### src/rtl/tron_round_ctrl_if.sv
// tron_round_ctrl_if: control/pixel-flag bundle between the round sequencer and its neighbours
interface tron_round_ctrl_if #(parameter int SCORE_W = 4);
    logic               start;
    logic               frame_start;
    logic               frame_end;
    logic               head1;
    logic               head2;
    logic               lethal;
    logic               clear_trails;
    logic               move_tick;
    logic [2:0]         state;
    logic               crash1;
    logic               crash2;
    logic [SCORE_W-1:0] score1;
    logic [SCORE_W-1:0] score2;
    logic               game_over;
    modport master (
        output start, frame_start, frame_end, head1, head2, lethal,
        input  clear_trails, move_tick, state, crash1, crash2, score1, score2, game_over
    );
    modport slave (
        input  start, frame_start, frame_end, head1, head2, lethal,
        output clear_trails, move_tick, state, crash1, crash2, score1, score2, game_over
    );
endinterface

### src/rtl/tron_round_ctrl.sv
// tron_round_ctrl: Tron round/score sequencer; define TRON_PAUSE_EN to add the RUN<->PAUSE toggle on start
module tron_round_ctrl #(
    parameter int TICK_DIV    = 1777777,
    parameter int COUNT_TICKS = 3,
    parameter int HOLD_FRAMES = 60,
    parameter int SCORE_W     = 4,
    parameter int WIN_SCORE   = 9
) (
    input logic              clk,
    input logic              reset,
    tron_round_ctrl_if.slave bus
);
    localparam int DIV_W = $clog2(TICK_DIV + 1);
    localparam int CNT_W = $clog2(COUNT_TICKS + 2);
    localparam int FRM_W = $clog2(HOLD_FRAMES + 1);
    localparam logic [DIV_W-1:0]   DIV_MAX  = DIV_W'(TICK_DIV - 1);
    localparam logic [CNT_W-1:0]   CNT_INIT = CNT_W'(COUNT_TICKS);
    localparam logic [FRM_W-1:0]   FRM_LAST = FRM_W'(HOLD_FRAMES - 1);
    localparam logic [SCORE_W-1:0] WIN      = SCORE_W'(WIN_SCORE);

    typedef enum logic [2:0] {
        IDLE  = 3'd0,
        CLEAR = 3'd1,
        COUNT = 3'd2,
        RUN   = 3'd3,
        CRASH = 3'd4,
        OVER  = 3'd5,
        PAUSE = 3'd6
    } state_t;

    state_t             st, nxt;
    logic [DIV_W-1:0]   div;
    logic [CNT_W-1:0]   cnt;
    logic [FRM_W-1:0]   frm;
    logic               h1l, h2l, hh;
    logic               crash1_r, crash2_r;
    logic [SCORE_W-1:0] s1, s2;
    logic               wrap, c1, c2, crash, live;

    assign wrap  = div == DIV_MAX;
    assign c1    = h1l | hh;
    assign c2    = h2l | hh;
    assign crash = st == RUN && bus.frame_end && (c1 | c2);
    assign live  = st == RUN || st == PAUSE;

    // state register
    always_ff @(posedge clk) begin
        if (reset) st <= IDLE;
        else       st <= nxt;
    end

    // next-state: round flow, start only honoured where it has a meaning
    always_comb begin
        nxt = st;
        case (st)
            IDLE:    nxt = bus.start ? CLEAR : IDLE;
            CLEAR:   nxt = COUNT;
            COUNT:   nxt = cnt == '0 ? RUN : COUNT;
`ifdef TRON_PAUSE_EN
            RUN:     nxt = crash ? CRASH : bus.start ? PAUSE : RUN;
            PAUSE:   nxt = bus.start ? RUN : PAUSE;
`else
            RUN:     nxt = crash ? CRASH : RUN;
`endif
            CRASH:   nxt = bus.frame_end && frm == FRM_LAST ? ((s1 == WIN || s2 == WIN) ? OVER : CLEAR) : CRASH;
            OVER:    nxt = bus.start ? CLEAR : OVER;
            default: nxt = IDLE;
        endcase
    end

    // divider, countdown, hold-frame counter, per-frame collision flags, crash latches and scores
    always_ff @(posedge clk) begin
        if (reset) begin
            div      <= '0;
            cnt      <= '0;
            frm      <= '0;
            h1l      <= 1'b0;
            h2l      <= 1'b0;
            hh       <= 1'b0;
            crash1_r <= 1'b0;
            crash2_r <= 1'b0;
            s1       <= '0;
            s2       <= '0;
        end else begin
            div      <= (st == COUNT && cnt != '0) || st == RUN ? (wrap ? '0 : div + 1'b1) : st == PAUSE ? div : '0;
            cnt      <= st == CLEAR ? CNT_INIT : (st == COUNT && wrap && cnt != '0) ? cnt - 1'b1 : cnt;
            frm      <= st == CRASH ? frm + FRM_W'(bus.frame_end) : '0;
            h1l      <= live && ((h1l && !bus.frame_start) || (bus.head1 && bus.lethal));
            h2l      <= live && ((h2l && !bus.frame_start) || (bus.head2 && bus.lethal));
            hh       <= live && ((hh && !bus.frame_start) || (bus.head1 && bus.head2));
            crash1_r <= st == CLEAR ? 1'b0 : crash ? c1 : crash1_r;
            crash2_r <= st == CLEAR ? 1'b0 : crash ? c2 : crash2_r;
            s1       <= st == OVER && bus.start ? '0 : (crash && c2 && !c1 && s1 != WIN) ? s1 + 1'b1 : s1;
            s2       <= st == OVER && bus.start ? '0 : (crash && c1 && !c2 && s2 != WIN) ? s2 + 1'b1 : s2;
        end
    end

    // outputs decoded from state and registers
    always_comb begin
        bus.clear_trails = st == CLEAR;
        bus.move_tick    = st == RUN && wrap;
        bus.game_over    = st == OVER;
        bus.state        = st;
        bus.crash1       = crash1_r;
        bus.crash2       = crash2_r;
        bus.score1       = s1;
        bus.score2       = s2;
    end
endmodule
### src/flat_wrapper.sv
// flat-port wrapper written by rule: the top's interface ports become plain ports
module tron_round_ctrl_flat 
#(
    parameter int TICK_DIV    = 1777777,
    parameter int COUNT_TICKS = 3,
    parameter int HOLD_FRAMES = 60,
    parameter int SCORE_W     = 4,
    parameter int WIN_SCORE   = 9
)
  (clk, reset, bus_start, bus_frame_start, bus_frame_end, bus_head1, bus_head2, bus_lethal, bus_clear_trails, bus_move_tick, bus_state, bus_crash1, bus_crash2, bus_score1, bus_score2, bus_game_over);
  tron_round_ctrl_if #(.SCORE_W(SCORE_W)) bus_i ();
  input logic clk;
  input logic reset;
  input wire logic [$bits(bus_i.start)-1:0] bus_start;
  input wire logic [$bits(bus_i.frame_start)-1:0] bus_frame_start;
  input wire logic [$bits(bus_i.frame_end)-1:0] bus_frame_end;
  input wire logic [$bits(bus_i.head1)-1:0] bus_head1;
  input wire logic [$bits(bus_i.head2)-1:0] bus_head2;
  input wire logic [$bits(bus_i.lethal)-1:0] bus_lethal;
  output wire logic [$bits(bus_i.clear_trails)-1:0] bus_clear_trails;
  output wire logic [$bits(bus_i.move_tick)-1:0] bus_move_tick;
  output wire logic [$bits(bus_i.state)-1:0] bus_state;
  output wire logic [$bits(bus_i.crash1)-1:0] bus_crash1;
  output wire logic [$bits(bus_i.crash2)-1:0] bus_crash2;
  output wire logic [$bits(bus_i.score1)-1:0] bus_score1;
  output wire logic [$bits(bus_i.score2)-1:0] bus_score2;
  output wire logic [$bits(bus_i.game_over)-1:0] bus_game_over;
  assign bus_i.start = bus_start;
  assign bus_i.frame_start = bus_frame_start;
  assign bus_i.frame_end = bus_frame_end;
  assign bus_i.head1 = bus_head1;
  assign bus_i.head2 = bus_head2;
  assign bus_i.lethal = bus_lethal;
  assign bus_clear_trails = bus_i.clear_trails;
  assign bus_move_tick = bus_i.move_tick;
  assign bus_state = bus_i.state;
  assign bus_crash1 = bus_i.crash1;
  assign bus_crash2 = bus_i.crash2;
  assign bus_score1 = bus_i.score1;
  assign bus_score2 = bus_i.score2;
  assign bus_game_over = bus_i.game_over;
  tron_round_ctrl #(.TICK_DIV(TICK_DIV), .COUNT_TICKS(COUNT_TICKS), .HOLD_FRAMES(HOLD_FRAMES), .SCORE_W(SCORE_W), .WIN_SCORE(WIN_SCORE)) u_core (.clk(clk), .reset(reset), .bus(bus_i));
endmodule
### config.mk
export PLATFORM = ihp-sg13g2
export DESIGN_NAME = tron_round_ctrl_flat
export DESIGN_NICKNAME = d
export VERILOG_FILES = /design/src/rtl/tron_round_ctrl_if.sv /design/src/rtl/tron_round_ctrl.sv /design/src/flat_wrapper.sv
export SDC_FILE = /design/constraint.sdc
export NUM_CORES = 1
export LEC_CHECK = 0
export BUFFER_PORTS_ARGS = -buffer_cell sg13g2_buf_2
export CAP_MARGIN = 20
export CORE_MARGIN = 24
export CORE_UTILIZATION = 45
export CTS_CLUSTER_DIAMETER = 60
export DETAILED_ROUTE_END_ITERATION = 12
export PLACE_DENSITY = 0.66
export SYNTH_ARGS = -nofsm -noshare
export SYNTH_HDL_FRONTEND = slang
export SYNTH_SLANG_ARGS = --single-unit
### constraint.sdc
create_clock -name clk -period 1.6 [get_ports clk]
set_input_delay 0 -clock clk [delete_from_list [all_inputs] [get_ports clk]]
set_output_delay 0 -clock clk [all_outputs]
set_load 0.05 [all_outputs]
==> out/results.tsv, run 1 <==
stage	metric	value	unit
yosys	synth_comb_area_leader	simple AND/OR/NAND/NOR gates	
cts	h-tree-depth	3	
yosys	synth_area_leader_cell	dfrbpq_1	
placement	placement.io_buffers	23	
grt	track_usage	0.0513	
worst_setup_path	endpoint_kind	register	
worst_setup_path	cp_slowest_cell	nand4_1	
yosys	synthFlopType	dfrbpq_1	
cells_and_area	nNetsFinal	418	
worst_setup_path	worstPathArrival	1.53	ns
placement	hpwlAfterDp	6610	um
grt	antenna_found_initial	0	
sta	drv_fanout	0	
cts	numClockSinks	46	
yosys	syn_area_per_cell	15.5	um2
sta	holdWs	0.0236	ns
floorplanning	nWellTaps	0	
drt	route.vias.total	2391	
floorplanning	num_io_pins	24	
worst_setup_path	cp.required	1.71	ns
worst_hold_path	hold_depth	4	
yosys	syn_area	4970	um2
cells_and_area	layout-drive-gt1-share	0.105	
yosys	synth_cells	320	
floorplanning	core_area	10700	um2
sta	finClkSkew	0.00571	ns
sta	period_needed	1.42	ns
grt	grt_pass1_wl	14200	um
yosys	yosys.area_share.simple	0.361	
yosys	synth_top_area_share	0.454	
run	cap_viol_max_count	0	
worst_setup_path	r2r-start	u_core.div[7]	
cts	clk-insertion-delay-late	0.23	ns
worst_setup_path	crit_start	u_core.div[7]	
grt	grt_pass1_vias	2427	
power	peakVddDrop	3.75	mV
power	p_comb_frac	0.066	
cells_and_area	n_antenna_cell	0	
sta	worst_pin_slew	0.367	ns
worst_setup_path	max_stage_delay	0.33	ns
yosys	synthDistinctLibCells	34	
placement	place.gp.congestion	0.484	
sta	rsz0062_at_grt	false	
power	totalPowerFinal	2.18	mW
worst_setup_path	criticalPathCategory	register to register	
cells_and_area	syn_to_final_growth	14.9	%
floorplanning	die_y	153	um
cts	path_clk_slew	0.05	ns
cells_and_area	utilization	0.534	
worst_setup_path	r2r_cells	5	
sta	setup-violations-final	0	
floorplanning	start_util	0.465	
drt	post-route-drc-count	0	
worst_setup_path	worstPathCellList	nand4_1, nor4_2, and4_1, nand4_1, nand3_1	
power	p_leak	327	nW
cts	ctsResizeCount	0	
worst_hold_path	holdCritPathClass	input pin to register	
floorplanning	die_x	153	um
drt	drtIter0Drc	160	
cts	cts_setup_buffers	0	
worst_setup_path	ff2ff_setup_slack	0.18	ns
cts	clock_path_buffers	2	
cts	numCtsBuffers	9	
yosys	ys_warn_count	1	
status	outcome	finished clean	
sta	max_freq	0.704	GHz
power	clkPwrFrac	0.211	
worst_setup_path	timing.rr.end	u_core.div[19]	
sta	finalCritPeriodShare	0.888	
sta	slew_headroom	0.854	
grt	grt_overflow	0	
drt	routed_via_density	5.83	
sta	finalHoldViolCount	0	
yosys	synth_area_leaders	dfrbpq_1, nor2_1, nand4_1	
power	power_density	382	nW/um2
worst_setup_path	critPathCapture	u_core.div[19]	
grt	top_usage_layer	Metal2	
power	swShare	0.162	
drt	drt_wl_total	8560	um
drt	first_pass_iters	4	
yosys	synth_xor_area_frac	0.0555	
worst_setup_path	cp_max_fo	5	
sta	maxSlewViolCount	0	
grt	grtUsagemetal2	0.127	
yosys	synth_most_common_cell	dfrbpq_1	
cts	cts-root-buf	buf_4	
yosys	synth_mux_area_frac	0.00731	
floorplanning	die-area	23400	um2
drt	routedWlPerCell	20.9	um
floorplanning	rows	27	
yosys	synth_compound_area_frac	0.0635	
power	seqPwrFrac	0.723	
yosys	synth-seq-cells	46	
worst_setup_path	path_common_cell	nand4_1	
drt	detail-route-antenna-nets	0	
cts	cts_tree	done	
power	switchingPower	354	uW
power	p_int	1.83	mW
cts	ctsHoldBuffers	6	
grt	grt_max_degree	9	
yosys	ys_seq_area_frac	0.454	
yosys	ys_top_cells_by_count	dfrbpq_1, nor2_1, nand2_1	
grt	use_metal4	0	
worst_setup_path	start_kind	register	
grt	grt_use_metal3	0.0832	
## state kept, by name, indices dropped and copies added (netlist names), 3 cells and up
name and count:
u_core.frm 6, u_core.div 21, u_core.bus.score2 4, u_core.bus.state 3
u_core.bus.score1 4, u_core.cnt 3
## cell type report
cell class | instances | area (um2)
clock buffers | 9 | 131
clock inverters | 2 | 10.9
inverters | 16 | 87.1
repair buffers | 50 | 464
flip-flops and latches | 46 | 2250
fillers | 615 | 4970
multi-input cells | 241 | 2430
tie cells | 46 | 334
## critical path, delay by kind of cell (launching register included)
kind	cells	cell delay [ns]
flops	1	0.25
simple gates	5	1.05
## kinds of logic after synthesis
logic type                Yosys count
AOI/OAI and AO/OA                  32
xor gates and xnor gates           19
buffers and inverters              32
DFF                                46
muxes                               2
other                               1
and+or+nand+nor                   188
## cell usage in the layout (no fill, tap or decap), types with 7 or more instances in the layout
master     n
nor3_1    14
buf_2     26
a21oi_1   17
o21ai_1    7
nand3_1   21
buf_4      9
xor2_1    13
and2_1     7
nand4_1   20
nand2_1   29
dfrbpq_1  46
nor4_1    19
buf_1     18
tiehi     46
inv_1     18
nor2_1    38
## metal layers
metal,wire (um),vias to the layer above
Metal2,4520,1057
Metal1,-,1302
Metal5,0,-
Metal3,3880,32
Metal4,153,0
## through the flow
stage	cells	cell area (um2)	TNS [ns]	setup WS, ns
2_1_floorplan	365	5300	-0.00121	-0.00121
3_5_place_dp	393	5470	0	0.233
5_1_grt	410	5710	0	0.0598
3_3_place_gp	393	5470	0	0.292
6_report	410	5710	0	0.179
4_1_cts	410	5710	0	0.190
## worst min path at each step
stage | slack (ns) | endpoint | startpoint
finish | 0.02 | u_core.hh | bus_frame_start
global route | 0.01 | u_core.hh | bus_frame_start
CTS | 0.01 | u_core.hh | bus_frame_start
detailed placement | 0.16 | u_core.bus.state[2] | reset
global placement | 0.16 | u_core.bus.state[2] | reset
floorplan | 0.11 | u_core.h1l | bus_lethal
## power groups by stage
stage                     Clock, mW  Sequential [mW]  Combinational, mW
after floorplan                   0             1.60             0.0926
after CTS                     0.477             1.58              0.143
final                         0.460             1.58              0.144
after detailed placement          0             1.60              0.133
after global placement            0             1.60              0.131
after global routing          0.518             1.58              0.161
Power figures use the tool's default switching activity.
==> run 2, diff against run 1 <==
CORE_MARGIN = not set   (was 24)
==> run 2 against run 1 <==
- worst hold slack better by 0.0049 ns
- clock power up 2%
- maximum frequency up 1.4%
- power up 0.19%
- clock skew down 0.0012 ns
- global-route usage up 1.3 points
- non-clock buffer count up 1
- highest routed layer unchanged
==> out/results.tsv, run 2 (synthesis results as in run 1) <==
stage	metric	value	unit
floorplanning	start_util	0.465	
power	totalPowerFinal	2.18	mW
floorplanning	core_area	10700	um2
placement	place.gp.congestion	0.494	
sta	rsz0062_at_grt	false	
worst_setup_path	cp_max_fo	5	
cells_and_area	top_register	u_core.div	
drt	routedWlPerCell	20.7	um
drt	wl_metal2	4480	um
worst_setup_path	worstPathArrival	1.51	ns
sta	worst_pin_slew	0.316	ns
worst_setup_path	cp_slowest_cell	nand4_1	
cells_and_area	nNetsFinal	419	
drt	routed_via_density	5.84	
floorplanning	die-area	19600	um2
drt	first_pass_iters	4	
worst_setup_path	worstPathCellList	nand4_1, nor4_2, and4_1, nand4_1, nand4_1	
floorplanning	die_x	140	um
power	peakVddDrop	3.21	mV
cts	ctsResizeCount	0	
cts	cts-root-buf	buf_4	
drt	wl_metal3	3860	um
cts	numCtsBuffers	9	
worst_setup_path	start_kind	register	
worst_setup_path	endpoint_kind	register	
cells_and_area	layout-drive-gt1-share	0.0998	
placement	dp_cells	394	
drt	drtIter0Drc	199	
drt	route.vias.total	2401	
worst_setup_path	critPathTopFamily	simple AND/OR/NAND/NOR gates	
drt	drt_wl_total	8500	um
cells_and_area	largest_register_ffs	21	
cts	cts_tree	done	
floorplanning	die_y	140	um
cells_and_area	nFillCells	640	
drt	post-route-drc-count	0	
worst_setup_path	max_stage_delay	0.32	ns
grt	track_usage	0.0638	
cells_and_area	n_antenna_cell	0	
cts	clk-insertion-delay-late	0.23	ns
grt	grt_pass1_vias	2510	
drt	topRoutingLayerUsed	Metal4	
floorplanning	nWellTaps	0	
drt	wl_metal4	156	um
sta	drv_fanout	0	
floorplanning	rows	27	
cts	h-tree-depth	3	
drt	detail-route-antenna-nets	0	
cts	path_clk_slew	0.05	ns
grt	antenna_found_initial	0	
grt	grt_overflow	0	
power	p_leak	323	nW
grt	grt_max_degree	9	
grt	grt_pass1_wl	14400	um
worst_setup_path	cp_num_buf_inv	0	
power	power_density	382	nW/um2
sta	setup-violations-final	0	
placement	placement.io_buffers	23	
floorplanning	num_io_pins	24	
worst_hold_path	holdCritPathClass	input pin to register	
sta	maxSlewViolCount	0	
status	outcome	finished clean	
sta	finClkSkew	0.00455	ns
cells_and_area	final_cells	411	
sta	period_needed	1.40	ns
sta	finalHoldViolCount	0	
sta	finalCritPeriodShare	0.876	
cells_and_area	reg_top3	u_core.div: 21 flops, u_core.frm: 6 flops	
worst_setup_path	criticalPathCategory	register to register	
cells_and_area	final_cell_mix	dfrbpq_1, tiehi, nor2_1	
worst_setup_path	cp.required	1.71	ns
cells_and_area	syn_to_final_growth	15.0	%
sta	max_freq	0.714	GHz
sta	slew_headroom	0.874	
cts	numClockSinks	46	
cts	clock_path_buffers	2	
run	cap_viol_max_count	0	
placement	hpwlAfterDp	6520	um
worst_setup_path	path_common_cell	nand4_1	
run 2: final cells by class:
cell class	instances	area, um2	share of cell area
tie cells	46	334	0.0584
flip-flops and latches	46	2250	0.395
repair buffers	51	468	0.0820
clock buffers	9	131	0.0229
multi-input cells	241	2430	0.425
clock inverters	2	10.9	0.00191
inverters	16	87.1	0.0152
run 2: tightest hold or removal path, delay by kind of cell:
family | cells | cell delay (ns)
AOI/OAI and AO/OA | 1 | 0.09
buffers and inverters | 2 | 0.09
and+or+nand+nor | 1 | 0.04
run 2: path summary, 6_finish.rpt:
path | start | endpoint | slack, ns | depth (start not counted)
worst max-delay path | u_core.div[7] | u_core.div[20] | 0.20 | 5
worst min-delay path | bus_frame_start | u_core.h2l | 0.03 | 4
worst max register to register | u_core.div[7] | u_core.div[20] | 0.20 | 5
worst min register to register | u_core.bus.crash1 | u_core.bus.crash1 | 0.31 | 2
run 2: what timing repair did:
item	in CTS	in global routing
hold buffers	6	0
setup buffers	0	0
hold endpoints to repair	8	0
run 2: per-layer routing:
metal / up-vias / track usage
Metal5: - / 0
Metal4: 0 / 0.000951
Metal3: 28 / 0.103
Metal2: 1066 / 0.159
Metal1: 1307 / -
run 2: per-stage QoR:
step | setup TNS (ns) | utilization | area (um2) | worst slack, ns | hold slack, ns
floorplan | -0.00121 | - | 5300 | -0.00121 | 0.114
global placement | 0 | 0.512 | 5470 | 0.293 | 0.190
detailed placement | 0 | 0.512 | 5470 | 0.247 | 0.190
CTS | 0 | 0.535 | 5710 | 0.229 | 0.0131
global route | 0 | 0.535 | 5710 | 0.0476 | 0.0158
finish | 0 | 0.535 | 5710 | 0.199 | 0.0286
run 2: where the power goes:
group | total [mW] | internal [mW] | switching (mW)
Combinational | 0.140 | 0.0478 | 0.0924
Sequential | 1.58 | 1.57 | 0.0111
Clock | 0.467 | 0.211 | 0.256
Total | 2.18 | 1.82 | 0.359
==> run 3, diff against run 2 <==
CORE_ASPECT_RATIO = 1.4   (was not set)
==> run 3 against run 2 <==
- via count up 1.7%
- highest routed layer unchanged
- register-to-register slack about the same
- critical path depth unchanged
- global-route usage up 0.21 points
- maximum frequency up 0.29%
==> out/results.tsv, run 3 (synthesis results as in run 1) <==
stage	metric	value	unit
sta	setup-violations-final	0	
grt	grt_pass1_wl	15100	um
grt	track_usage	0.0660	
sta	drv_fanout	0	
cells_and_area	n_antenna_cell	0	
worst_setup_path	r2r_cells	5	
cts	cts_tree	done	
cells_and_area	final_cell_area	5720	um2
worst_setup_path	endpoint_kind	register	
grt	grt_overflow	0	
placement	dp_cells	396	
drt	post-route-drc-count	0	
sta	finClkSkew	0.00861	ns
cells_and_area	multiInputGateArea	2430	um2
cells_and_area	layout-drive-gt1-share	0.0993	
worst_setup_path	r2r-start	u_core.div[7]	
worst_setup_path	crit_start	u_core.div[7]	
floorplanning	die-area	19700	um2
power	p_leak	323	nW
sta	worst_pin_slew	0.363	ns
cts	numClockSinks	46	
worst_setup_path	critPathTopFamily	simple AND/OR/NAND/NOR gates	
drt	drtIter0Drc	136	
placement	hpwlAfterDp	6970	um
worst_setup_path	worstPathArrival	1.48	ns
worst_setup_path	start_kind	register	
worst_setup_path	critPathCapture	u_core.div[12]	
floorplanning	num_io_pins	24	
cells_and_area	syn_to_final_growth	15.1	%
power	peakVddDrop	3.39	mV
sta	maxSlewViolCount	0	
cells_and_area	final_cells	413	
worst_setup_path	timing.rr.end	u_core.div[12]	
sta	finalHoldViolCount	0	
worst_setup_path	max_stage_delay	0.29	ns
floorplanning	start_util	0.465	
worst_hold_path	holdCritPathClass	input pin to register	
grt	antenna_found_initial	0	
cts	numCtsBuffers	9	
grt	grt_pass1_vias	2478	
drt	route.vias.total	2443	
drt	detail-route-antenna-nets	0	
floorplanning	core_area	10700	um2
worst_setup_path	cp_slowest_cell	nand4_1	
cts	clock_path_buffers	2	
worst_setup_path	ff2ff_setup_slack	0.20	ns
cells_and_area	seqCellArea	2250	um2
grt	grt_max_degree	9	
placement	place.gp.congestion	0.499	
worst_setup_path	critical_path_depth	5	
cts	h-tree-depth	3	
placement	dp_slack	0.196	ns
floorplanning	rows	32	
floorplanning	die_y	159	um
placement	placement.io_buffers	23	
power	totalPowerFinal	2.18	mW
worst_setup_path	criticalPathCategory	register to register	
cells_and_area	reg_top3	u_core.div: 21 flops, u_core.frm: 6 flops	
floorplanning	die_x	124	um
drt	drt_wl_total	8910	um
drt	routed_via_density	5.92	
floorplanning	nWellTaps	0	
power	power_density	381	nW/um2
drt	first_pass_iters	4	
cells_and_area	largest_register_ffs	21	
cells_and_area	nNetsFinal	421	
sta	layout_setup_ws	0.203	ns
worst_setup_path	worstPathCellList	nand4_1, nor3_2, and4_1, a21oi_1, nor3_1	
drt	routedWlPerCell	21.6	um
cts	clk-insertion-delay-late	0.23	ns
sta	rsz0062_at_grt	false	
worst_setup_path	cp.required	1.68	ns
sta	max_freq	0.716	GHz
sta	period_needed	1.40	ns
cells_and_area	utilization	0.535	
worst_setup_path	cp_max_fo	7	
cells_and_area	final_cell_mix	dfrbpq_1, tiehi, nor2_1	
run	cap_viol_max_count	0	
status	outcome	finished clean	
cts	cts-root-buf	buf_4	
sta	slew_headroom	0.855	
sta	finalCritPeriodShare	0.873	
cells_and_area	top_register	u_core.div	
cts	path_clk_slew	0.04	ns
cells_and_area	nFillCells	639	
worst_setup_path	cp_num_buf_inv	0	
placement	place_area	5490	um2
==> run 3: changes by cell type in the layout (fill, tap and decap cells not counted) <==
cell / delta
buf_1: +3
dlygate4sd3_1: -1
==> run 3: worst min path at each step <==
stage,slack (ns),end,start,cells past startpoint
final,0.03,u_core.h2l,bus_frame_start,4
after global routing,0.03,u_core.h1l,bus_frame_start,4
after CTS,0.02,u_core.h2l,bus_frame_start,4
after detailed placement,0.20,u_core.h1l,bus_lethal,3
after global placement,0.20,u_core.h2l,bus_head2,3
after floorplan,0.11,u_core.h1l,bus_lethal,2
==> run 3: power breakdown <==
group | internal (mW) | switching, mW
Clock | 0.210 | 0.248
Combinational | 0.0463 | 0.0955
Sequential | 1.57 | 0.0126
==> run 3: per-stage QoR <==
step                      setup TNS [ns]  hold WS (ns)
after detailed placement               0         0.200
final                                  0        0.0297
after global routing                   0        0.0270
after global placement                 0         0.204
after CTS                              0        0.0175
after floorplan                 -0.00121         0.114
==> run 3: timing repair <==
item,4_1_cts,5_1_grt
gates resized for setup,0,0
hold buffers,5,0
setup buffers,0,1
setup endpoints to repair,0,1
endpoints found under the hold margin,4,0
==> run 3: tightest hold or removal path: stages <==
cell     delay, ns
buf_2         0.05
inv_1         0.04
a22oi_1       0.09
nor2_1        0.04
==> run 3: layout make-up <==
class,count,area share
clock buffer,9,0.0228
clock inverter,2,0.00190
inverter,16,0.0152
multi-input combinational,241,0.425
sequential,46,0.394
tie,46,0.0584
timing repair buffer,53,0.0828
==> run 3: metal layers <==
layer   wire length (um)  GRT usage  vias up  part of all wire
Metal1                 -          -     1309                 -
Metal2              5190      0.187     1089              0.58
Metal3              3500     0.0892       45              0.39
Metal4               221          0        0             0.025
Metal5                 0          0        -                 0
